Note: the PDK is modified. The flow below ran on ASAP7 with modified .lib files, in which the cells' delays, pin capacitances and power were randomly rescaled. The results are therefore not those of the original ASAP7. The other PDK files (.lef, .gds, wire RC) are unchanged.

File: src/rtl/irq_timer_source_pkg.sv
// Shared register map and bit positions for the interval timer peripheral.
// Imported by the timer core and by anything that talks to its bus.
package irq_timer_pkg;

    localparam logic [2:0] ADDR_CTRL      = 3'd0;
    localparam logic [2:0] ADDR_STAT      = 3'd1;
    localparam logic [2:0] ADDR_RELOAD_LO = 3'd2;
    localparam logic [2:0] ADDR_RELOAD_HI = 3'd3;
    localparam logic [2:0] ADDR_COUNT_LO  = 3'd4;
    localparam logic [2:0] ADDR_COUNT_HI  = 3'd5;

    localparam int CTRL_EN   = 0;
    localparam int CTRL_AUTO = 1;
    localparam int CTRL_IE   = 2;

    localparam int STAT_PEND = 0;
    localparam int STAT_RUN  = 1;

    // Member order keeps en at bit 0, auto at bit 1 and ie at bit 2.
    typedef struct packed {
        logic ie;
        logic auto_rl;
        logic en;
    } ctrl_t;

endpackage

File: src/rtl/irq_timer_source_if.sv
// 6502-side peripheral bus seen by the timer: chip select, write strobe,
// 3-bit offset, data in both directions and the level interrupt request.
interface irq_timer_source_if;
    logic       i_cs;
    logic       i_we;
    logic [2:0] i_addr;
    logic [7:0] i_data;
    logic [7:0] o_data;
    logic       o_irq;

    modport master (
        output i_cs, i_we, i_addr, i_data,
        input  o_data, o_irq
    );

    modport slave (
        input  i_cs, i_we, i_addr, i_data,
        output o_data, o_irq
    );
endinterface

File: src/rtl/irq_timer_source_tick_prescaler.sv
// Divides clk into one-cycle ticks every PRESCALE cycles while enabled.
// Held at zero while disabled; restart realigns the phase to zero.
module tick_prescaler #(
    parameter int PRESCALE = 4
) (
    input  logic clk,
    input  logic reset,
    input  logic en,
    input  logic restart,
    output logic tick
);

    localparam int W = (PRESCALE > 1) ? $clog2(PRESCALE) : 1;
    localparam logic [W-1:0] LAST = W'(PRESCALE - 1);

    logic [W-1:0] r_cnt;

    always_ff @(posedge clk or posedge reset) begin
        if (reset) begin
            r_cnt <= '0;
        end else if (!en || restart || (r_cnt == LAST)) begin
            r_cnt <= '0;
        end else begin
            r_cnt <= r_cnt + W'(1);
        end
    end

    assign tick = en && (r_cnt == LAST);

endmodule

File: src/rtl/irq_timer_source.sv
// Bus-mapped 16-bit down-counting interval timer with one-shot/auto-reload
// modes, a write-1-to-clear pending flag and a maskable level interrupt.
module irq_timer_source
    import irq_timer_pkg::*;
#(
    parameter int PRESCALE = 4
) (
    input  logic              clk,
    input  logic              reset,
    irq_timer_source_if.slave bus
);

    ctrl_t       r_ctrl;
    logic        r_pend;
    logic [7:0]  r_reload_lo;
    logic [7:0]  r_reload_hi;
    logic [15:0] r_count;
    logic [7:0]  r_count_hi_shadow;

    logic        w_wr;
    logic        w_rd;
    logic        w_wr_ctrl;
    logic        w_wr_stat;
    logic        w_wr_reload_lo;
    logic        w_wr_reload_hi;
    logic        w_rd_count_lo;
    logic        w_tick;
    logic        w_terminal;
    logic [7:0]  w_stat;
    logic [7:0]  w_rdata;

    assign w_wr           = bus.i_cs & bus.i_we;
    assign w_rd           = bus.i_cs & ~bus.i_we;
    assign w_wr_ctrl      = w_wr && (bus.i_addr == ADDR_CTRL);
    assign w_wr_stat      = w_wr && (bus.i_addr == ADDR_STAT);
    assign w_wr_reload_lo = w_wr && (bus.i_addr == ADDR_RELOAD_LO);
    assign w_wr_reload_hi = w_wr && (bus.i_addr == ADDR_RELOAD_HI);
    assign w_rd_count_lo  = w_rd && (bus.i_addr == ADDR_COUNT_LO);

    tick_prescaler #(
        .PRESCALE (PRESCALE)
    ) u_prescaler (
        .clk     (clk),
        .reset   (reset),
        .en      (r_ctrl.en),
        .restart (w_wr_reload_hi),
        .tick    (w_tick)
    );

    // A RELOAD_HI write loads the counter, so a coincident tick is swallowed.
    assign w_terminal = w_tick && !w_wr_reload_hi && (r_count == 16'd0);

    always_ff @(posedge clk or posedge reset) begin
        if (reset) begin
            r_ctrl            <= '0;
            r_pend            <= 1'b0;
            r_reload_lo       <= 8'd0;
            r_reload_hi       <= 8'd0;
            r_count           <= 16'd0;
            r_count_hi_shadow <= 8'd0;
        end else begin
            if (w_wr_ctrl) begin
                r_ctrl <= ctrl_t'(bus.i_data[2:0]);
            end else if (w_terminal && !r_ctrl.auto_rl) begin
                r_ctrl.en <= 1'b0;
            end

            if (w_terminal) begin
                r_pend <= 1'b1;
            end else if (w_wr_stat && bus.i_data[STAT_PEND]) begin
                r_pend <= 1'b0;
            end

            if (w_wr_reload_lo) begin
                r_reload_lo <= bus.i_data;
            end
            if (w_wr_reload_hi) begin
                r_reload_hi <= bus.i_data;
            end

            if (w_wr_reload_hi) begin
                r_count <= {bus.i_data, r_reload_lo};
            end else if (w_terminal) begin
                if (r_ctrl.auto_rl) begin
                    r_count <= {r_reload_hi, r_reload_lo};
                end
            end else if (w_tick) begin
                r_count <= r_count - 16'd1;
            end

            // Snapshot the high byte so a LO-then-HI read pair is coherent.
            if (w_rd_count_lo) begin
                r_count_hi_shadow <= r_count[15:8];
            end
        end
    end

    always_comb begin
        w_stat            = 8'd0;
        w_stat[STAT_PEND] = r_pend;
        w_stat[STAT_RUN]  = r_ctrl.en;
    end

    always_comb begin
        w_rdata = 8'd0;
        case (bus.i_addr)
            ADDR_CTRL:      w_rdata = {5'd0, r_ctrl};
            ADDR_STAT:      w_rdata = w_stat;
            ADDR_RELOAD_LO: w_rdata = r_reload_lo;
            ADDR_RELOAD_HI: w_rdata = r_reload_hi;
            ADDR_COUNT_LO:  w_rdata = r_count[7:0];
            ADDR_COUNT_HI:  w_rdata = r_count_hi_shadow;
            default:        w_rdata = 8'd0;
        endcase
    end

    assign bus.o_data = w_rdata;
    assign bus.o_irq  = r_pend & r_ctrl.ie;

endmodule

File: src/flat_wrapper.sv
// flat-port wrapper written by rule: the top's interface ports become plain ports
module irq_timer_source_flat import irq_timer_pkg::*;
#(
    parameter int PRESCALE = 4
)
  (clk, reset, bus_i_cs, bus_i_we, bus_i_addr, bus_i_data, bus_o_data, bus_o_irq);
  irq_timer_source_if bus_i ();
  input  logic clk;
  input  logic reset;
  input wire logic [$bits(bus_i.i_cs)-1:0] bus_i_cs;
  input wire logic [$bits(bus_i.i_we)-1:0] bus_i_we;
  input wire logic [$bits(bus_i.i_addr)-1:0] bus_i_addr;
  input wire logic [$bits(bus_i.i_data)-1:0] bus_i_data;
  output wire logic [$bits(bus_i.o_data)-1:0] bus_o_data;
  output wire logic [$bits(bus_i.o_irq)-1:0] bus_o_irq;
  assign bus_i.i_cs = bus_i_cs;
  assign bus_i.i_we = bus_i_we;
  assign bus_i.i_addr = bus_i_addr;
  assign bus_i.i_data = bus_i_data;
  assign bus_o_data = bus_i.o_data;
  assign bus_o_irq = bus_i.o_irq;
  irq_timer_source #(.PRESCALE(PRESCALE)) u_core (.clk(clk), .reset(reset), .bus(bus_i));
endmodule
File: config.mk
export PLATFORM = asap7
export DESIGN_NAME = irq_timer_source_flat
export DESIGN_NICKNAME = d
export VERILOG_FILES = /design/src/rtl/irq_timer_source_pkg.sv /design/src/rtl/irq_timer_source_if.sv /design/src/rtl/irq_timer_source_tick_prescaler.sv /design/src/rtl/irq_timer_source.sv /design/src/flat_wrapper.sv
export SDC_FILE = /design/constraint.sdc
export NUM_CORES = 1
export LEC_CHECK = 0
export BUFFER_PORTS_ARGS = -buffer_cell BUFx2_ASAP7_75t_R
export CAP_MARGIN = 5
export CORE_AREA = 1 1 10.4 10.6
export CORNER = TC
export CTS_CLUSTER_SIZE = 24
export DETAILED_ROUTE_END_ITERATION = 8
export DIE_AREA = 0 0 11.4 11.6
export PLACE_DENSITY = 0.75
export REMOVE_ABC_BUFFERS = 1
export SYNTH_ARGS = -nofsm -noshare
export SYNTH_HDL_FRONTEND = slang
export SYNTH_HIERARCHICAL = 1
export SYNTH_MINIMUM_KEEP_SIZE = 0
export SYNTH_SLANG_ARGS = --single-unit
export TC_NLDM_LIB_FILES = /design/modified/asap7sc7p5t_AO_RVT_TT_nldm_211120.lib /design/modified/asap7sc7p5t_INVBUF_RVT_TT_nldm_220122.lib /design/modified/asap7sc7p5t_OA_RVT_TT_nldm_211120.lib /design/modified/asap7sc7p5t_SIMPLE_RVT_TT_nldm_211120.lib /design/modified/asap7sc7p5t_SEQ_RVT_TT_nldm_220123.lib
File: constraint.sdc
# times in ps, capacitances in fF
create_clock -name clk -period 410 [get_ports clk]
set_input_delay 82 -clock clk [delete_from_list [all_inputs] [get_ports clk]]
set_output_delay 82 -clock clk [all_outputs]
set_load 2 [all_outputs]
File: asap7_excerpts/config.mk
# Some lines of asap7/config.mk
# The design's config.mk overrides what is set with ?=.
export DONT_USE_CELLS          = *x1p*_ASAP7* *xp*_ASAP7*
export DONT_USE_CELLS          += SDF* ICG*
export MIN_ROUTING_LAYER       ?= M2
export MIN_CLK_ROUTING_LAYER   ?= M4
export MAX_ROUTING_LAYER       ?= M7
File: asap7_excerpts/tech.lef
# Some lines of asap7/lef/asap7_tech_1x_201209.lef
LAYER M2
  TYPE ROUTING ;
  DIRECTION HORIZONTAL ;
  WIDTH 0.018 ;
  PITCH 0.045 0.036 ;
END M2
LAYER M3
  TYPE ROUTING ;
  DIRECTION VERTICAL ;
  PITCH 0.036 ;
  WIDTH 0.018 ;
END M3
LAYER M4
  TYPE ROUTING ;
  DIRECTION HORIZONTAL ;
  PITCH 0.048 ;
  WIDTH 0.024 ;
END M4
LAYER M5
  TYPE ROUTING ;
  DIRECTION VERTICAL ;
  PITCH 0.048 ;
  WIDTH 0.024 ;
END M5
LAYER M6
  TYPE ROUTING ;
  DIRECTION HORIZONTAL ;
  PITCH 0.064 ;
  WIDTH 0.032 ;
END M6
LAYER M7
  TYPE ROUTING ;
  DIRECTION VERTICAL ;
  PITCH 0.064 ;
  WIDTH 0.032 ;
  TYPE ROUTING ;
  DIRECTION VERTICAL ;
END M7
# Some lines of asap7/lef/asap7sc7p5t_28_R_1x_220121a.lef
SITE asap7sc7p5t
  CLASS CORE ;
  SIZE 0.054 BY 0.270 ;
END asap7sc7p5t
File: asap7_excerpts/setRC.tcl
# Some lines of asap7/setRC.tcl
# kohm/um and fF/um, for estimates until the routed wires are extracted.
set_layer_rc -layer M2 -resistance 4.62311E-02 -capacitance 1.84542E-01
set_layer_rc -layer M3 -resistance 3.63251E-02 -capacitance 1.53955E-01
set_layer_rc -layer M4 -resistance 2.03083E-02 -capacitance 1.89434E-01
set_layer_rc -layer M5 -resistance 1.93005E-02 -capacitance 1.71593E-01
set_layer_rc -layer M6 -resistance 1.18619E-02 -capacitance 1.76146E-01
set_layer_rc -layer M7 -resistance 1.25311E-02 -capacitance 1.47030E-01
set_wire_rc -signal -resistance 3.23151E-02 -capacitance 1.73323E-01
set_wire_rc -clock -resistance 5.13971E-02 -capacitance 1.44549E-01
File: asap7_excerpts/modified/cells.lib
/* modified .lib (not the original values) */
/* Excerpt of the modified library that the flow read. Cells: for some kinds of gate, the type with
   the most instances after synthesis (run 1). It also covers part of the worst setup path after
   synthesis (run 1). Some of that path's arcs have their delay table, with only the index points
   near the path's slews and loads. Where several tables fit an arc's edges, the slowest sets its
   delay; tables that set no delay on this path are left out. The other tables are samples, cut to
   their first index points. Units and nominal conditions, the same in each file, are given once.
   Other cells, attributes and tables are omitted. */
/* /design/modified/asap7sc7p5t_AO_RVT_TT_nldm_211120.lib (modified) */
library (asap7sc7p5t_AO_RVT_TT_nldm_211120) {
  delay_model : table_lookup;
  capacitive_load_unit (1,ff);
  leakage_power_unit : "1pW";
  time_unit : "1ps";
  voltage_unit : "1V";
  input_threshold_pct_fall : 50;
  input_threshold_pct_rise : 50;
  nom_voltage : 0.7;
  output_threshold_pct_fall : 50;
  output_threshold_pct_rise : 50;
  slew_lower_threshold_pct_fall : 10;
  slew_lower_threshold_pct_rise : 10;
  slew_upper_threshold_pct_fall : 90;
  slew_upper_threshold_pct_rise : 90;
  lu_table_template (delay_template_7x7_x1) {
    variable_1 : input_net_transition;
    variable_2 : total_output_net_capacitance;
  }
  cell (AO21x1_ASAP7_75t_R) {
    area : 0.08748;
    leakage_power () {
      value : 198.986;
    }
    pin (Y) {
      direction : output;
      function : "(A1 * A2) + (B)";
      max_capacitance : 46.08;
      timing () {
        related_pin : "B";
        timing_sense : positive_unate;
        timing_type : combinational;
        when : "(!A1 * A2)";
        cell_rise (delay_template_7x7_x1) {
          index_1 ("10, 20");
          index_2 ("0.72, 1.44");
          values ( \
            "12.722, 15.2563", \
            "15.1561, 17.6981" \
          );
        }
      }
    }
    pin (A1) {
      direction : input;
      capacitance : 0.378097;
    }
    pin (A2) {
      direction : input;
      capacitance : 0.387614;
    }
    pin (B) {
      direction : input;
      capacitance : 0.388101;
    }
  }
}
/* /design/modified/asap7sc7p5t_INVBUF_RVT_TT_nldm_220122.lib (modified) */
library (asap7sc7p5t_INVBUF_RVT_TT_nldm_211120) {
  lu_table_template (delay_template_7x7_x1) {
    variable_1 : input_net_transition;
    variable_2 : total_output_net_capacitance;
  }
  power_lut_template (power_template_7x7_x1) {
    variable_1 : input_transition_time;
    variable_2 : total_output_net_capacitance;
  }
  cell (BUFx2_ASAP7_75t_R) {
    area : 0.0729;
    leakage_power () {
      value : 174.625;
    }
    pin (Y) {
      direction : output;
      function : "A";
      max_capacitance : 92.16;
      timing () {
        related_pin : "A";
        timing_sense : positive_unate;
        timing_type : combinational;
        cell_rise (delay_template_7x7_x1) {
          index_1 ("5, 10, 20");
          index_2 ("1.44, 2.88");
          values ( \
            "13.3685, 15.9859", \
            "14.7718, 17.3342", \
            "17.322, 19.9017" \
          );
        }
      }
      internal_power () {
        related_pin : "A";
        rise_power (power_template_7x7_x1) {
          index_1 ("5, 10, 20");
          index_2 ("1.44, 2.88, 5.76");
          values ( \
            "0.161627, 0.169357, 0.176336", \
            "0.158238, 0.165325, 0.173229", \
            "0.151182, 0.155706, 0.160781" \
          );
        }
      }
    }
    pin (A) {
      direction : input;
      capacitance : 0.384681;
    }
  }
  cell (INVx1_ASAP7_75t_R) {
    area : 0.04374;
    leakage_power () {
      value : 81.8541;
    }
    pin (Y) {
      direction : output;
      function : "!A";
      max_capacitance : 46.08;
      timing () {
        related_pin : "A";
        timing_sense : negative_unate;
        timing_type : combinational;
        cell_rise (delay_template_7x7_x1) {
          index_1 ("20, 40");
          index_2 ("0.72, 1.44, 2.88");
          values ( \
            "14.2596, 18.7804, 26.0325", \
            "19.2986, 25.4593, 34.7304" \
          );
        }
      }
    }
    pin (A) {
      direction : input;
      capacitance : 0.452547;
    }
  }
}
/* /design/modified/asap7sc7p5t_OA_RVT_TT_nldm_211120.lib (modified) */
library (asap7sc7p5t_OA_RVT_TT_nldm_211120) {
  lu_table_template (delay_template_7x7_x1) {
    variable_1 : input_net_transition;
    variable_2 : total_output_net_capacitance;
  }
  cell (OA21x2_ASAP7_75t_R) {
    area : 0.10206;
    leakage_power () {
      value : 318.301;
    }
    pin (Y) {
      direction : output;
      function : "(A1 * B) + (A2 * B)";
      max_capacitance : 92.16;
    }
    pin (A1) {
      direction : input;
      capacitance : 0.399372;
    }
    pin (A2) {
      direction : input;
      capacitance : 0.421122;
    }
    pin (B) {
      direction : input;
      capacitance : 0.412311;
    }
  }
  cell (OA31x2_ASAP7_75t_R) {
    area : 0.2187;
    pin (Y) {
      direction : output;
      function : "(A1 * B1) + (A2 * B1) + (A3 * B1)";
      max_capacitance : 92.16;
      timing () {
        related_pin : "B1";
        timing_sense : positive_unate;
        timing_type : combinational;
        when : "(A1 * !A2 * !A3)";
        cell_rise (delay_template_7x7_x1) {
          index_1 ("20, 40, 80, 160");
          index_2 ("1.44, 2.88, 5.76, 11.52");
          values ( \
            "27.2094, 30.668, 36.4768, 46.8891", \
            "31.1722, 34.6468, 40.4357, 50.8572", \
            "37.3886, 40.9569, 46.8433, 57.4293", \
            "46.4314, 50.1716, 56.2349, 66.8549" \
          );
        }
      }
    }
    pin (A1) {
      direction : input;
      capacitance : 0.634864;
    }
    pin (A2) {
      direction : input;
      capacitance : 0.638148;
    }
    pin (A3) {
      direction : input;
      capacitance : 0.765821;
    }
    pin (B1) {
      direction : input;
      capacitance : 0.361296;
    }
  }
}
/* /design/modified/asap7sc7p5t_SIMPLE_RVT_TT_nldm_211120.lib (modified) */
library (asap7sc7p5t_SIMPLE_RVT_TT_nldm_211120) {
  lu_table_template (delay_template_7x7_x1) {
    variable_1 : input_net_transition;
    variable_2 : total_output_net_capacitance;
  }
  power_lut_template (power_template_7x7_x1) {
    variable_1 : input_transition_time;
    variable_2 : total_output_net_capacitance;
  }
  cell (AND3x1_ASAP7_75t_R) {
    area : 0.08748;
    leakage_power () {
      value : 255.93;
    }
    pin (Y) {
      direction : output;
      function : "(A * B * C)";
      max_capacitance : 46.08;
    }
    pin (A) {
      direction : input;
      capacitance : 0.542575;
    }
    pin (B) {
      direction : input;
      capacitance : 0.508774;
    }
    pin (C) {
      direction : input;
      capacitance : 0.508107;
    }
  }
  cell (AND5x2_ASAP7_75t_R) {
    area : 0.2916;
    pin (Y) {
      direction : output;
      function : "(A * B * C * D * E)";
      max_capacitance : 368.64;
      timing () {
        related_pin : "E";
        timing_sense : positive_unate;
        timing_type : combinational;
        cell_rise (delay_template_7x7_x1) {
          index_1 ("20, 40");
          index_2 ("5.76, 11.52, 23.04");
          values ( \
            "75.3736, 94.1432, 128.125", \
            "79.6978, 98.4561, 132.432" \
          );
        }
      }
    }
    pin (A) {
      direction : input;
      capacitance : 0.917622;
    }
    pin (B) {
      direction : input;
      capacitance : 0.873053;
    }
    pin (C) {
      direction : input;
      capacitance : 0.899593;
    }
    pin (D) {
      direction : input;
      capacitance : 0.871809;
    }
    pin (E) {
      direction : input;
      capacitance : 0.860139;
    }
  }
  cell (NAND2x1_ASAP7_75t_R) {
    area : 0.08748;
    leakage_power () {
      value : 227.176;
    }
    pin (Y) {
      direction : output;
      function : "(!A) + (!B)";
      max_capacitance : 46.08;
      timing () {
        related_pin : "A";
        timing_sense : negative_unate;
        timing_type : combinational;
        cell_rise (delay_template_7x7_x1) {
          index_1 ("5, 10, 20");
          index_2 ("0.72, 1.44");
          values ( \
            "10.896, 14.0084", \
            "12.6971, 15.9117", \
            "16.5382, 19.6922" \
          );
        }
      }
      internal_power () {
        related_pin : "B";
        rise_power (power_template_7x7_x1) {
          index_1 ("5, 10");
          index_2 ("0.72, 1.44");
          values ( \
            "0.201651, 0.209672", \
            "0.193718, 0.200002" \
          );
        }
      }
    }
    pin (A) {
      direction : input;
      capacitance : 0.930772;
    }
    pin (B) {
      direction : input;
      capacitance : 0.930911;
    }
  }
  cell (NOR2x1_ASAP7_75t_R) {
    area : 0.08748;
    leakage_power () {
      value : 224.031;
    }
    pin (Y) {
      direction : output;
      function : "(!A * !B)";
      max_capacitance : 46.08;
      timing () {
        related_pin : "A";
        timing_sense : negative_unate;
        timing_type : combinational;
        cell_rise (delay_template_7x7_x1) {
          index_1 ("5, 10");
          index_2 ("0.72, 1.44");
          values ( \
            "7.21701, 9.39869", \
            "8.38622, 10.5851" \
          );
        }
      }
    }
    pin (A) {
      direction : input;
      capacitance : 0.831129;
    }
    pin (B) {
      direction : input;
      capacitance : 0.844259;
    }
  }
  cell (OR3x1_ASAP7_75t_R) {
    area : 0.08748;
    leakage_power () {
      value : 204.488;
    }
    pin (Y) {
      direction : output;
      function : "(A) + (B) + (C)";
      max_capacitance : 46.08;
      timing () {
        related_pin : "A";
        timing_sense : positive_unate;
        timing_type : combinational;
        cell_rise (delay_template_7x7_x1) {
          index_1 ("5, 10, 20");
          index_2 ("0.72, 1.44");
          values ( \
            "15.6995, 19.3107", \
            "17.6769, 21.2812", \
            "21.0694, 24.6824" \
          );
        }
      }
    }
    pin (A) {
      direction : input;
      capacitance : 0.544188;
    }
    pin (B) {
      direction : input;
      capacitance : 0.508817;
    }
    pin (C) {
      direction : input;
      capacitance : 0.50908;
    }
  }
  cell (TIEHIx1_ASAP7_75t_R) {
    area : 0.04374;
    leakage_power () {
      value : 2.22716;
    }
    pin (H) {
      direction : output;
      function : "1";
    }
  }
  cell (XNOR2x2_ASAP7_75t_R) {
    area : 0.16038;
    leakage_power () {
      value : 593.708;
    }
    pin (Y) {
      direction : output;
      function : "(A * B) + (!A * !B)";
      max_capacitance : 92.16;
      timing () {
        related_pin : "A";
        timing_sense : positive_unate;
        timing_type : combinational;
        when : "B";
        cell_rise (delay_template_7x7_x1) {
          index_1 ("5, 10, 20");
          index_2 ("1.44, 2.88");
          values ( \
            "19.4394, 22.72", \
            "20.4643, 23.7446", \
            "22.46, 25.7294" \
          );
        }
      }
    }
    pin (A) {
      direction : input;
      capacitance : 0.758671;
    }
    pin (B) {
      direction : input;
      capacitance : 0.733471;
    }
  }
}
/* /design/modified/asap7sc7p5t_SEQ_RVT_TT_nldm_220123.lib (modified) */
library (asap7sc7p5t_SEQ_RVT_TT_nldm_220123) {
  lu_table_template (delay_template_7x7) {
    variable_1 : input_net_transition;
    variable_2 : total_output_net_capacitance;
  }
  power_lut_template (passive_power_template_7x1) {
    variable_1 : input_transition_time;
  }
  cell (DFFASRHQNx1_ASAP7_75t_R) {
    area : 0.37908;
    leakage_power () {
      value : 412.634;
    }
    pin (QN) {
      direction : output;
      function : "IQN";
      max_capacitance : 46.08;
      timing () {
        related_pin : "CLK";
        timing_sense : non_unate;
        timing_type : rising_edge;
        cell_fall (delay_template_7x7) {
          index_1 ("5, 10, 20");
          index_2 ("1.44, 2.88");
          values ( \
            "62.2023, 71.9212", \
            "64.048, 73.7716", \
            "67.6421, 77.3676" \
          );
        }
      }
    }
    pin (CLK) {
      direction : input;
      capacitance : 0.407351;
      internal_power () {
        when : "(!D * !RESETN * !SETN * !QN)";
        rise_power (passive_power_template_7x1) {
          index_1 ("5, 10");
          values ( \
            "0.152198, 0.150542" \
          );
        }
      }
    }
    pin (D) {
      direction : input;
      capacitance : 0.494278;
    }
    pin (RESETN) {
      direction : input;
      capacitance : 0.651015;
    }
    pin (SETN) {
      direction : input;
      capacitance : 0.949916;
    }
    ff (IQN,IQNN) {
      clear : "!SETN";
      clocked_on : "CLK";
      next_state : "!D";
      preset : "!RESETN";
    }
  }
}
The following results are with the modified .lib, not the original.
After elaboration in Yosys (flattened, before gate mapping)
Index checks and enable logic that the tools add are counted.

storage, ports and cells
  register bits = 46
  latch bits = 0
  memory bits (writable) = 0
  ROM bits = 0
  input port bits = 15
  output and inout bits = 9
  logic and storage cells = 53
  memories kept = 0

cells by class
  add/subtract/negate cells = 2
  multiply operators = 0
  div/mod/pow operators = 0
  magnitude comparators = 0
  eq/ne operators = 7
  shifts and indexed selects = 0
  muxes and demuxes = 10
  bitwise logic cells = 4
  reduce and logical (&&, ||, !) cells = 21

operators by type and width
  kind                                                                      number
  16-bit 2-to-1 mux                                                         4
  8-bit case mux with 6 select lines                                        1
  16-bit zero test                                                          1
  16-bit by 1-bit subtractor with 16-bit output (second input constant)     1
  1-bit logical AND                                                         10
  3-bit by 2-bit equality test with 1-bit output (second input constant)    2
  3-bit equality test (second input constant)                               2
  1-bit 2-to-1 mux                                                          4
  2-bit nonzero test                                                        2
  1-bit AND                                                                 3
  3-bit by 1-bit equality test with 1-bit output (second input constant)    1
  1-bit zero test                                                           3
  3-bit zero test                                                           1
  3-bit by 2-bit inequality test with 1-bit output (second input constant)  1
  3-bit nonzero test                                                        1
  2-bit by 1-bit adder with 2-bit output (second input constant)            1
  2-bit equality test (second input constant)                               1
  1-bit logical OR                                                          2
  2-bit 2-to-1 mux                                                          1
  2-bit AND reduction                                                       1
  1-bit inverter                                                            1

Depth between registers and ports, before layout
Gate-level depths: netlist (run 1).

  depth in word-level cells = 8
  depth in mapped cells = 10
  depth with buffers taken out = 7

Modules after synthesis
The synthesis (run 1) kept the hierarchy.

by module, submodules not included
  module            instances  cells an instance  area an instance (µm²)  sequential area each (µm²)
  irq_timer_source  1          355                46.044                  16.680
  tick_prescaler    1          11                 1.429                   0.758

Least setup slack after synthesis (run 1)
Ideal clock, no wire load.

  path type = flip-flop to flip-flop
  start point = reg u_core/r_ctrl[0] (netlist name)
  end point = reg u_core.r_count[4]
  setup time = 19.5 ps
  arrival = 339.3 ps
  data required time = 390.5 ps
  setup slack = 51.2 ps
  cell stages (with the launch flop) = 11
  buffers on the path = 3
  period minus slack after synthesis = 358.8 ps
  cell sequence = DFFASRHQNx1 > INVx1 > AND3x1 > AND5x2 > OA31x2 > AO32x1 > BUFx3 > BUFx3 > AO21x1 > AO22x1 > BUFx2

on the way
  cells in the longest elaborated chain, start to end = 5
  elaborated cells between the ends (all ways) = 8
  classes of those cells = eq/ne: 1; mux: 2; reduce/logical: 5

RTL lines
  item                                                                                             line                                   text
  1-bit logical AND (*)                                                                            irq_timer_source_tick_prescaler.sv:28  assign tick = en && (r_cnt == LAST);
  named net u_core.w_tick                                                                          irq_timer_source.sv:27                 logic w_tick;
  1-bit logical AND (2 in a row)                                                                   irq_timer_source.sv:51                 assign w_terminal = w_tick && !w_wr_reload_hi && (r_count == 16'd0);
  3-bit by 2-bit inequality test with 1-bit output (no source line), or another cell as far along  -
  2-bit AND reduction (no source line) or 16-bit 2-to-1 mux (tied branches)                        -
  end signal: assignment                                                                           irq_timer_source.sv:82                 r_count <= {bus.i_data, r_reload_lo};
  end signal: assignment                                                                           irq_timer_source.sv:85                 r_count <= {r_reload_hi, r_reload_lo};
  end signal: assignment                                                                           irq_timer_source.sv:88                 r_count <= r_count - 16'd1;
  end: declaration                                                                                 irq_timer_source.sv:17                 logic [15:0] r_count;

Mark *: on every way through the listed nets, which the timed path passes. The rest lies on a longest branch.
A chain may end at the register's enable or synchronous reset.

Worst setup path after layout (run 1)
  start point = reg u_core/r_ctrl[0] (netlist name)
  end point = reg u_core.r_count[13]

on the way
  cells in the longest elaborated chain, start to end = 5
  elaborated cells between the ends (all ways) = 8
  classes of those cells = eq/ne: 1; mux: 2; reduce/logical: 5

RTL lines
  item                                                                                             line
  1-bit logical AND (*)                                                                            irq_timer_source_tick_prescaler.sv:28
  named net u_core.w_tick                                                                          irq_timer_source.sv:27
  1-bit logical AND (2 in a row)                                                                   irq_timer_source.sv:51
  3-bit by 2-bit inequality test with 1-bit output (no source line), or another cell as far along  -
  2-bit AND reduction (no source line) or 16-bit 2-to-1 mux (tied branches)                        -

Marks and branches as above.

Cells and area after synthesis (run 1), for the excerpt's cell types
cells by type
  library cell      number  total area (µm²)
  BUFx2             53      3.864
  DFFASRHQNx1       46      17.438
  NAND2x1           44      3.849
  INVx1             39      1.706
  OA21x2            28      2.858
  AO21x1            22      1.925
  AND3x1            11      0.962
  OR3x1             10      0.875
  NOR2x1            6       0.525
  XNOR2x2           3       0.481
  TIEHIx1           2       0.087
  AND5x2            1       0.292
  OA31x2            1       0.219
  other types (28)  100     12.393
  all cells         366     47.472

Slew, load and delay along the worst setup path after synthesis (run 1)
Ideal clock, no wire load.

start of the path
  path type = flip-flop to flip-flop
  launch clock arrival = 0.0 ps

arcs
  library cell  timing arc  transitions   slew at the input (ps)  load (fF)  arc delay (ps)  output arrival (ps)
  DFFASRHQNx1   CLK -> QN   rise -> fall  0.0                     2.14       65.1            65.1
  INVx1         A -> Y      fall -> rise  35.1                    1.91       26.7            91.7
  AND3x1        B -> Y      rise -> rise  31.4                    1.31       45.3            137.1
  AND5x2        E -> Y      rise -> rise  26.0                    4.36       72.1            209.2
  OA31x2        B1 -> Y     rise -> rise  41.9                    3.86       36.9            246.1
  AO32x1        A3 -> Y     rise -> rise  20.7                    0.45       20.1            266.2
  BUFx3         A -> Y      rise -> rise  9.6                     3.09       15.3            281.6
  BUFx3         A -> Y      rise -> rise  10.5                    4.14       16.8            298.4
  AO21x1        B -> Y      rise -> rise  12.8                    0.27       11.8            310.2
  AO22x1        A2 -> Y     rise -> rise  6.3                     0.38       16.5            326.7
  BUFx2         A -> Y      rise -> rise  8.4                     0.49       12.6            339.3

at the end point
  arrival = 339.3 ps
  data required time = 390.5 ps
  setup slack = 51.1 ps

The following results are with the modified .lib, not the original.
==> run_results.csv, run 1 <==
group,metric,value,unit
outcome,status,"complete, no violations",
floorplan,initial_core_util,53.8,%
floorplan,core_area,88.3,um2
yosys,async_reset_ff_share,100,%
timing,achievable_freq,2690,MHz
timing,tightestPinTransition,214,ps
yosys,mappedNetlistArea,47.5,um2
global_routing,groute.usage.overall,8.87,%
global_routing,first_global_vias,2940,
timing,final-hold-violation-count,0,
pwr,power.ir.vdd_worst,2.16,mV
detailed_routing,totalWireLength,939,um
clocking,cts.repair.resized,0,
clocking,h-tree-depth,2,
setup_path,worst_r2r_path_depth,8,
detailed_routing,detail_route.vias_per_cell,7.29,
clocking,cts-root-to-sink-buffers,2,
clocking,root_buffer,"BUFx2",
floorplan,boundaryPins,24,
clocking,insertion_delay_of_the_later_clocked_pin_in_the_worst_skew_pair,40,ps
clocking,path_clk_slew,29,ps
pwr,leakagePower,61.4,nW
floorplan,standard_cell_row_count,35,
yosys,synth.avg_cell_area,0.130,um2
detailed_routing,antenna_left,0,
timing,maxSlewHeadroom,33.1,%
place,dp_hpwl,718,um
detailed_routing,remaining_drc_errors,0,
place,place.gp.congestion,0.595,
clocking,number_of_sinks_handled_by_clock_tree_synthesis,46,
timing,timing.final.crit_period,371,ps
setup_path,timing.critical_path.max_delay_family,"simple AND/OR/NAND/NOR gates",
setup_path,r2r_setup_slack,39,ps
yosys,yosysWarnings,34,
timing,final.period_utilization,90.6,%
setup_path,cp_num_buf_inv,2,
flow_run,max_cap_violations,0,
finish,num-nets-final,400,
setup_path,worst_path_max_delay_cell,"DFFASRHQNx1",
global_routing,gr-total-overflow,0,
yosys,syn_inst,366,
timing,final.setup_skew,4.15,ps
yosys,sequential_fraction_of_the_synthesis_area,36.7,%
setup_path,worstPathRequired,433,ps
setup_path,crit_path_end_kind,"register",
global_routing,grt_first_pass_wirelength,1.52,mm
floorplan,die_area,132,um2
setup_path,worstReg2RegEnd,"u_core/r_count[13]",
setup_path,cp_data_arrival_time,394,ps
floorplan,chipWidth,11.4,um
timing,slew_violations,0,
timing,setup_tns,0,ps
global_routing,grt_start_max_net_pins,45,
finish,area_growth,4.36,%
setup_path,crit_start,"u_core/r_ctrl[0]",
timing,setup-violations-final,0,
finish,layout.filler_cells,486,
setup_path,crit_chain,"INVx1 > AND3x1 > AND5x2 > OA31x2 > AO32x1 > BUFx6f > AO21x1 > OA21x2",
setup_path,critPathLaunchType,"register",
clocking,hold_buffers,0,
setup_path,timing.setup.critical_path_class,"register to register",
finish,mostFrequentLayoutCells,"DFFASRHQNx1, TIEHIx1, NAND2x1",
setup_path,worstPathMaxFanout,13,
timing,unrepaired_setup_endpoints_after_global_routing,"false",
yosys,ys.flop_type,"DFFASRHQNx1",
pwr,design_power_total,0.356,mW
setup_path,max_stage_delay,77,ps
clocking,postCtsSetupRepairBufs,0,
floorplan,die_h,11.6,um
detailed_routing,num_vias,3316,
setup_path,cp.depth,8,
detailed_routing,wire_per_inst,2.06,um
pwr,pwr_density_cell,7180,nW/um2
place,port_buffers,23,
finish,final_core_utilization,56.1,%
setup_path,regToRegStartpoint,"u_core/r_ctrl[0]",
yosys,post_synth_num_cell_types,41,
clocking,clock_tree_from_tritoncts,"built",
detailed_routing,first_pass_detailed_route_iteration_total,4,
hold_path,min_path_type,"input port to async pin",
clocking,tritoncts.num_buffers,5,
yosys,postSynthRegisterBits,46,
detailed_routing,drc_marker_count_from_the_first_detailed_route_iteration,66,
finish,antenna_cells_inserted,0,
finish,drive_gt1_share,28.1,%
==> metal layers <==
metal  track usage [%]  up-vias  wire (um)
M1                   -     1195          -
M2                20.6     1865        340
M3                18.5      235        479
M4                2.28       21        105
M5                1.62        0         14
M6                   0        0          0
M7                   0        -          0
==> worst max-delay path by stage <==
stage                    endpoint  slack, ps
3_5_place_dp        bus_o_data[1]         42
5_1_grt        u_core/r_count[12]         28
2_1_floorplan   u_core/r_count[0]         26
4_1_cts             bus_o_data[1]         42
3_3_place_gp        bus_o_data[1]         43
6_report       u_core/r_count[13]         39
==> where the power goes <==
part / internal [mW] / leakage (nW) / switching, mW
Combinational: 0.0795 / 48.1 / 0.0648
Sequential: 0.105 / 12.6 / 0.0494
Clock: 0.0198 / 0.742 / 0.0369
Total: 0.205 / 61.4 / 0.151
==> area by class of cell <==
| type | count | area (um2) | share of cell area (%) |
|---|---|---|---|
| well taps | 70 | 2.04 | 4.12 |
| flip-flops and latches | 46 | 17.4 | 35.2 |
| clock buffers | 7 | 0.569 | 1.15 |
| multi-input cells | 215 | 23.2 | 46.9 |
| tie cells | 46 | 2.01 | 4.06 |
| repair buffers | 32 | 2.52 | 5.09 |
| inverters | 39 | 1.72 | 3.47 |
==> worst register-to-register path, stage delays in order, from the launching register on <==
cell,delay (ps)
DFFASRHQNx1,77
INVx1,31
AND3x1,49
AND5x2,62
OA31x2,34
AO32x1,43
BUFx6f,28
AO21x1,15
OA21x2,17
==> synthesized netlist by cell type (all sizes together) (2+ instances only) <==
master / n / area share (%)
BUF: 64 / 11
DFFASRHQN: 46 / 37
NAND2: 44 / 8.1
INV: 39 / 3.6
OA21: 28 / 6.0
AO21: 22 / 4.1
AND3: 14 / 3.1
OR3: 10 / 1.8
AND2: 9 / 1.7
AOI21: 9 / 2.2
AND4: 8 / 1.8
OA211: 8 / 2.0
AO22: 7 / 1.9
NOR2: 6 / 1.1
OAI21: 5 / 1.2
OR2: 5 / 0.92
AOI211: 4 / 1.5
NAND3: 4 / 1.4
OR4: 4 / 0.86
AND5: 3 / 1.1
AO32: 3 / 0.74
AO33: 3 / 0.92
XNOR2: 3 / 1.0
XOR2: 3 / 1.0
AO221: 2 / 0.61
AO31: 2 / 0.98
AOI22: 2 / 0.61
OAI22: 2 / 0.61
TIEHI: 2 / 0.18
==> logic make-up after synthesis <==
| kind of cell | synth area share, % |
|---|---|
| other cells | 0.184 |
| buf+inv | 14.1 |
| simple gates | 22.4 |
| xor+xnor | 2.06 |
| compound gates | 24.5 |
| flops | 36.7 |
==> stage by stage <==
stage	setup slack, ps	hold WS, ps	cell area (um2)	instances
2_1_floorplan	25.6	53.3	44.4	346
3_3_place_gp	43.4	55.9	49.0	448
3_5_place_dp	42.2	55.0	49.0	448
4_1_cts	41.5	31.5	49.5	455
5_1_grt	28.0	29.3	49.5	455
6_report	38.5	32.4	49.5	455
==> sequential cells by signal (all words and copies together), names as in the netlist <==
signal / cells
u_core/r_pend: 1
u_core/r_count: 16
u_core/r_count_hi_shadow: 8
u_core/r_reload_hi: 8
u_core/u_prescaler/r_cnt: 2
u_core/r_reload_lo: 8
u_core/r_ctrl: 3
No activity file was read; power rests on OpenSTA's default activity.
==> inputs of run 2 (changes only) <==
ABC_AREA = 1   (was default)
CORE_AREA = 1 1 10.9 11.1   (was 1 1 10.4 10.6)
DIE_AREA = 0 0 11.9 12.1   (was 0 0 11.4 11.6)
REMOVE_ABC_BUFFERS = default   (was 1)
The following results are with the modified .lib, not the original.
==> run_results.csv, run 2 <==
group,metric,value,unit
outcome,status,"complete, no violations",
detailed_routing,num_vias,3468,
global_routing,groute.usage.overall,8.61,%
global_routing,grt_most_used_layer,"M2",
detailed_routing,totalWireLength,983,um
yosys,cell_types_with_the_highest_counts_after_synthesis,"NOR2x1, INVx1, DFFASRHQNx1, NAND2x1, AO21x1",
global_routing,global_route.usage.m3,16.5,%
yosys,async_reset_ff_share,100,%
timing,achievable_freq,2840,MHz
pwr,leakagePower,67.0,nW
detailed_routing,drc_marker_count_from_the_first_detailed_route_iteration,73,
pwr,power_frac_comb,51.7,%
yosys,synth.avg_cell_area,0.130,um2
clocking,cts-root-to-sink-buffers,2,
yosys,ys.flop_type,"DFFASRHQNx1",
setup_path,worstPathRequired,328,ps
finish,final_core_utilization,58.0,%
timing,timing.final.crit_period,352,ps
place,port_buffers,23,
clocking,tritoncts.num_buffers,5,
finish,regArea,17.4,um2
clocking,hold_buffers,0,
setup_path,timing.setup.critical_path_class,"input port to primary output",
timing,timing.hold.ws,29.9,ps
global_routing,first_global_vias,3142,
global_routing,m2_usage,22.2,%
pwr,power.internal,0.239,mW
floorplan,standard_cell_row_count,37,
finish,area_growth,7.14,%
finish,final_common_cell,"NOR2x1",
yosys,yosys.area.top_type_share,32.8,%
timing,final-hold-violation-count,0,
clocking,path_clk_slew,31,ps
global_routing,grt_first_pass_wirelength,1.58,mm
pwr,power.share.clock,15.3,%
setup_path,critPathLaunchType,"input port",
pwr,seq_power_share,33.0,%
yosys,yosysWarnings,34,
timing,slew_violations,0,
finish,mostFrequentLayoutCells,"NOR2x1, INVx1, DFFASRHQNx1, TIEHIx1, NAND2x1",
detailed_routing,wl_m2,388,um
floorplan,chipWidth,11.9,um
timing,unrepaired_setup_endpoints_after_global_routing,"false",
global_routing,grt_start_max_net_pins,45,
yosys,sequential_fraction_of_the_synthesis_area,32.8,%
hold_path,min_path_type,"input port to async pin",
global_routing,m4_usage,1.57,%
yosys,post-synth-top-area-cell,"DFFASRHQNx1",
detailed_routing,remaining_drc_errors,0,
yosys,post_synth_num_cell_types,29,
setup_path,worst_r2r_path_depth,11,
place,dpl_cell_area,56.0,um2
yosys,post_synth_main_area_contributors,"DFFASRHQNx1, NOR2x1, NAND2x1, OAI21x1, AO21x1",
clocking,insertion_delay_of_the_later_clocked_pin_in_the_worst_skew_pair,42,ps
timing,tightestPinTransition,220,ps
setup_path,r2r_setup_slack,72,ps
pwr,pwr_density_cell,8390,nW/um2
yosys,mappedNetlistArea,53.1,um2
floorplan,core_area,98.2,um2
place,dp_hpwl,777,um
detailed_routing,first_pass_detailed_route_iteration_total,4,
clocking,clock_tree_from_tritoncts,"built",
clocking,number_of_sinks_handled_by_clock_tree_synthesis,46,
place,place.gp.congestion,0.621,
detailed_routing,route.m3.wl,479,um
finish,layout.filler_cells,568,
floorplan,initial_core_util,54.1,%
place,placedCellCount,519,
finish,num-nets-final,467,
yosys,synthMostInstantiatedCell,"NOR2x1",
floorplan,die_h,12.1,um
detailed_routing,wire_per_inst,1.87,um
finish,fin_area,56.9,um2
finish,finish.cell_count_without_fillers,527,
finish,multi_input_gate_area_in_the_final_layout,29.6,um2
yosys,postSynthRegisterBits,46,
clocking,cts.repair.resized,0,
setup_path,cp_data_arrival_time,270,ps
timing,setup_tns,0,ps
pwr,swShare,49.8,%
clocking,root_buffer,"BUFx2",
detailed_routing,detail_route.vias_per_cell,6.58,
timing,maxSlewHeadroom,31.4,%
detailed_routing,detailroute.wirelength.m4,93,um
timing,final.setup_skew,4.45,ps
setup_path,regToRegStartpoint,"u_core/r_ctrl[0]",
setup_path,crit_path_end_kind,"primary output",
timing,setup-violations-final,0,
detailed_routing,antenna_left,0,
finish,largest_register_ffs,16,
setup_path,worstPathMaxFanout,16,
global_routing,gr-total-overflow,0,
flow_run,max_cap_violations,0,
clocking,h-tree-depth,2,
pwr,power.switching,0.238,mW
floorplan,die_area,144,um2
finish,antenna_cells_inserted,0,
setup_path,worstReg2RegEnd,"u_core/r_count[6]",
pwr,power.ir.vdd_worst,2.86,mV
clocking,postCtsSetupRepairBufs,0,
floorplan,boundaryPins,24,
finish,max_flop_register,"u_core/r_count",
timing,final.period_utilization,85.9,%
yosys,syn_inst,409,
finish,drive_gt1_share,17.4,%
==> run 2: changes by cell type in the layout (fill, tap and decap cells not counted), moves of 11 or more <==
cell,previous run,this run
INVx1,38,50
NOR2x1,6,74
NOR2x2,0,11
OAI21x1,5,25
OA21x2,28,2
==> run 2: how the worst max path moves through the flow <==
stage,from,endpoint,slack [ps],cells after the start
2_1_floorplan,bus_i_addr[1],bus_o_data[0],102,7
3_3_place_gp,bus_i_addr[2],u_core/r_count[5],57,8
3_5_place_dp,bus_i_addr[2],u_core/r_count[3],51,8
4_1_cts,bus_i_addr[2],bus_o_data[0],57,7
5_1_grt,bus_i_addr[2],bus_o_data[0],46,7
6_report,bus_i_addr[2],bus_o_data[0],58,7
==> run 2: worst max-delay path, cell delays in order <==
cell and delay, ps:
BUFx2 14, INVx4 12, OR3x1 61, INVx3 42
AOI221x1 25, NAND2x1 15, BUFx2 17
==> run 2: cells by family after synthesis <==
| family | synth area share [%] |
|---|---|
| AOI/OAI and AO/OA | 20.9 |
| xor gates and xnor gates | 3.02 |
| buffers and inverters | 11.3 |
| DFF | 32.8 |
| other | 0.165 |
| and+or+nand+nor | 31.8 |
==> run 2: through the flow <==
| stage | setup WS [ps] | power [mW] |
|---|---|---|
| 5_1_grt | 46.3 | 0.499 |
| 3_3_place_gp | 57.2 | 0.402 |
| 3_5_place_dp | 50.7 | 0.405 |
| 6_report | 57.8 | 0.477 |
| 2_1_floorplan | 102 | 0.385 |
| 4_1_cts | 57.2 | 0.478 |
==> run 2: power by group through the flow <==
stage	Sequential (mW)	Clock [mW]	Combinational [mW]
floorplan	0.144	0	0.241
global placement	0.158	0	0.244
detailed placement	0.160	0	0.246
CTS	0.157	0.0736	0.247
global route	0.161	0.0770	0.262
finish	0.158	0.0732	0.247
==> run 2: area by class of cell <==
| class | instances | share of cell area, % |
|---|---|---|
| Tap cell | 74 | 3.79 |
| Clock buffer | 7 | 1.38 |
| Clock inverter | 1 | 0.179 |
| Tie cell | 46 | 3.54 |
| Inverter | 60 | 5.07 |
| Sequential cell | 46 | 30.6 |
| Multi-Input combinational cell | 267 | 52.0 |
| Timing Repair Buffer | 26 | 3.41 |
==> run 2: metal layers <==
metal	share of wire, %	vias up
M1	-	1325
M2	39	1940
M3	49	184
M4	9.5	19
M5	2.1	0
M6	0	0
M7	0	-
==> inputs of run 3 (changes only) <==
PLACE_DENSITY = 0.84   (was 0.75)
The following results are with the modified .lib, not the original.
==> run_results.csv, run 3 (synthesis results as in run 2) <==
group,metric,value,unit
finish,multi_input_gate_area_in_the_final_layout,29.6,um2
global_routing,grt_first_pass_wirelength,1.59,mm
timing,slew_violations,0,
clocking,cts.repair.resized,0,
place,dpl_cell_area,56.1,um2
clocking,postCtsSetupRepairBufs,0,
setup_path,crit_path_end_kind,"primary output",
pwr,power.ir.vdd_worst,3.17,mV
clocking,cts-root-to-sink-buffers,2,
place,place.gp.congestion,0.605,
finish,area_growth,7.08,%
clocking,tritoncts.num_buffers,5,
timing,final.setup_skew,5.19,ps
clocking,hold_buffers,0,
detailed_routing,remaining_drc_errors,0,
pwr,power_frac_comb,52.2,%
pwr,swShare,50.4,%
finish,layout.filler_cells,514,
finish,final_core_utilization,57.9,%
timing,final-hold-violation-count,0,
timing,setup-violations-final,0,
finish,fin_area,56.9,um2
finish,regArea,17.4,um2
floorplan,chipWidth,11.9,um
timing,unrepaired_setup_endpoints_after_global_routing,"false",
pwr,design_power_total,0.468,mW
setup_path,critPathLaunchType,"input port",
finish,max_flop_register,"u_core/r_count",
finish,final_common_cell,"NOR2x1",
floorplan,die_h,12.1,um
floorplan,initial_core_util,54.1,%
outcome,status,"complete, no violations",
floorplan,boundaryPins,24,
finish,num-nets-final,468,
finish,drive_gt1_share,17.6,%
floorplan,core_area,98.2,um2
timing,tightestPinTransition,217,ps
place,dp_hpwl,750,um
detailed_routing,wire_per_inst,1.84,um
timing,final.period_utilization,86.6,%
place,port_buffers,23,
global_routing,groute.usage.overall,8.53,%
pwr,pwr_density_cell,8230,nW/um2
global_routing,gr-total-overflow,0,
timing,timing.final.crit_period,355,ps
clocking,h-tree-depth,2,
timing,timing.hold.ws,29.6,ps
floorplan,die_area,144,um2
global_routing,first_global_vias,3196,
detailed_routing,totalWireLength,969,um
timing,achievable_freq,2820,MHz
pwr,seq_power_share,33.4,%
detailed_routing,drc_marker_count_from_the_first_detailed_route_iteration,86,
finish,antenna_cells_inserted,0,
pwr,power.internal,0.232,mW
detailed_routing,first_pass_detailed_route_iteration_total,3,
setup_path,cp_data_arrival_time,273,ps
finish,mostFrequentLayoutCells,"NOR2x1, INVx1, DFFASRHQNx1, TIEHIx1, NAND2x1",
detailed_routing,antenna_left,0,
detailed_routing,detail_route.vias_per_cell,6.63,
setup_path,timing.setup.critical_path_class,"input port to primary output",
detailed_routing,num_vias,3501,
pwr,power.switching,0.236,mW
floorplan,standard_cell_row_count,37,
pwr,power.share.clock,14.4,%
clocking,clock_tree_from_tritoncts,"built",
setup_path,worstPathRequired,328,ps
global_routing,grt_start_max_net_pins,45,
finish,largest_register_ffs,16,
flow_run,max_cap_violations,0,
pwr,leakagePower,67.1,nW
hold_path,min_path_type,"input port to async pin",
clocking,path_clk_slew,32,ps
timing,setup_tns,0,ps
clocking,root_buffer,"BUFx2",
clocking,insertion_delay_of_the_later_clocked_pin_in_the_worst_skew_pair,42,ps
timing,maxSlewHeadroom,32.2,%
setup_path,worstPathMaxFanout,16,
clocking,number_of_sinks_handled_by_clock_tree_synthesis,46,
## run 3: changes by cell type in the layout (fill, tap and decap cells not counted)
cell / previous run / this run
BUFx6f: 0 / 2
BUFx16f: 1 / 0
BUFx3: 3 / 4
BUFx4: 1 / 0
INVx5: 1 / 0
INVx6: 0 / 1
## run 3: path summary, 6_finish.rpt
| check | start | slack, ps | depth (start not counted) | to |
|---|---|---|---|---|
| setup / recovery | bus_i_addr[2] | 55 | 7 | bus_o_data[0] |
| hold / removal | reset | 30 | 2 | u_core/u_prescaler/r_cnt[0] |
| setup reg to reg | u_core/r_ctrl[0] | 78 | 10 | u_core/r_count[6] |
| hold reg to reg | u_core/r_ctrl[0] | 60 | 1 | u_core/r_ctrl[0] |
| max in group asynchronous | reset | 286 | 2 | u_core/r_count[15] |
| min in group clk | bus_i_data[3] | 48 | 2 | u_core/r_reload_hi[3] |
## run 3: area by class of cell
class                   instances  share of cell area (%)
inverters                      60                    5.08
repair buffers                 27                    3.56
multi-input cells             267                    52.0
well taps                      74                    3.79
tie cells                      46                    3.54
flip-flops and latches         46                    30.7
clock buffers                   7                    1.15
clock inverters                 1                   0.205
## run 3: metal layers
layer | GRT usage (%) | wire, um
M3 | 17.0 | 491
M5 | 1.56 | 16
M2 | 21.3 | 381
M6 | 0 | 0
M7 | 0 | 0
M4 | 1.88 | 79
## run 3: worst max-delay path: stages
cell and delay (ps):
BUFx2 14, INVx4 12, OR3x1 62, INVx3 44, AOI221x1 24, NAND2x1 15
BUFx2 17
## run 3: power groups by stage
stage                     clock (mW)  combinational [mW]  sequential (mW)
final                         0.0673               0.245            0.156
after global routing          0.0701               0.260            0.160
after CTS                     0.0674               0.245            0.156
after detailed placement           0               0.244            0.158
after global placement             0               0.240            0.157
after floorplan                    0               0.241            0.144
## run 3: stage by stage
step / std cells / setup slack [ps]
floorplan: 453 / 102
global placement: 520 / 64.0
detailed placement: 520 / 61.0
CTS: 528 / 60.0
global route: 528 / 50.3
finish: 528 / 54.8
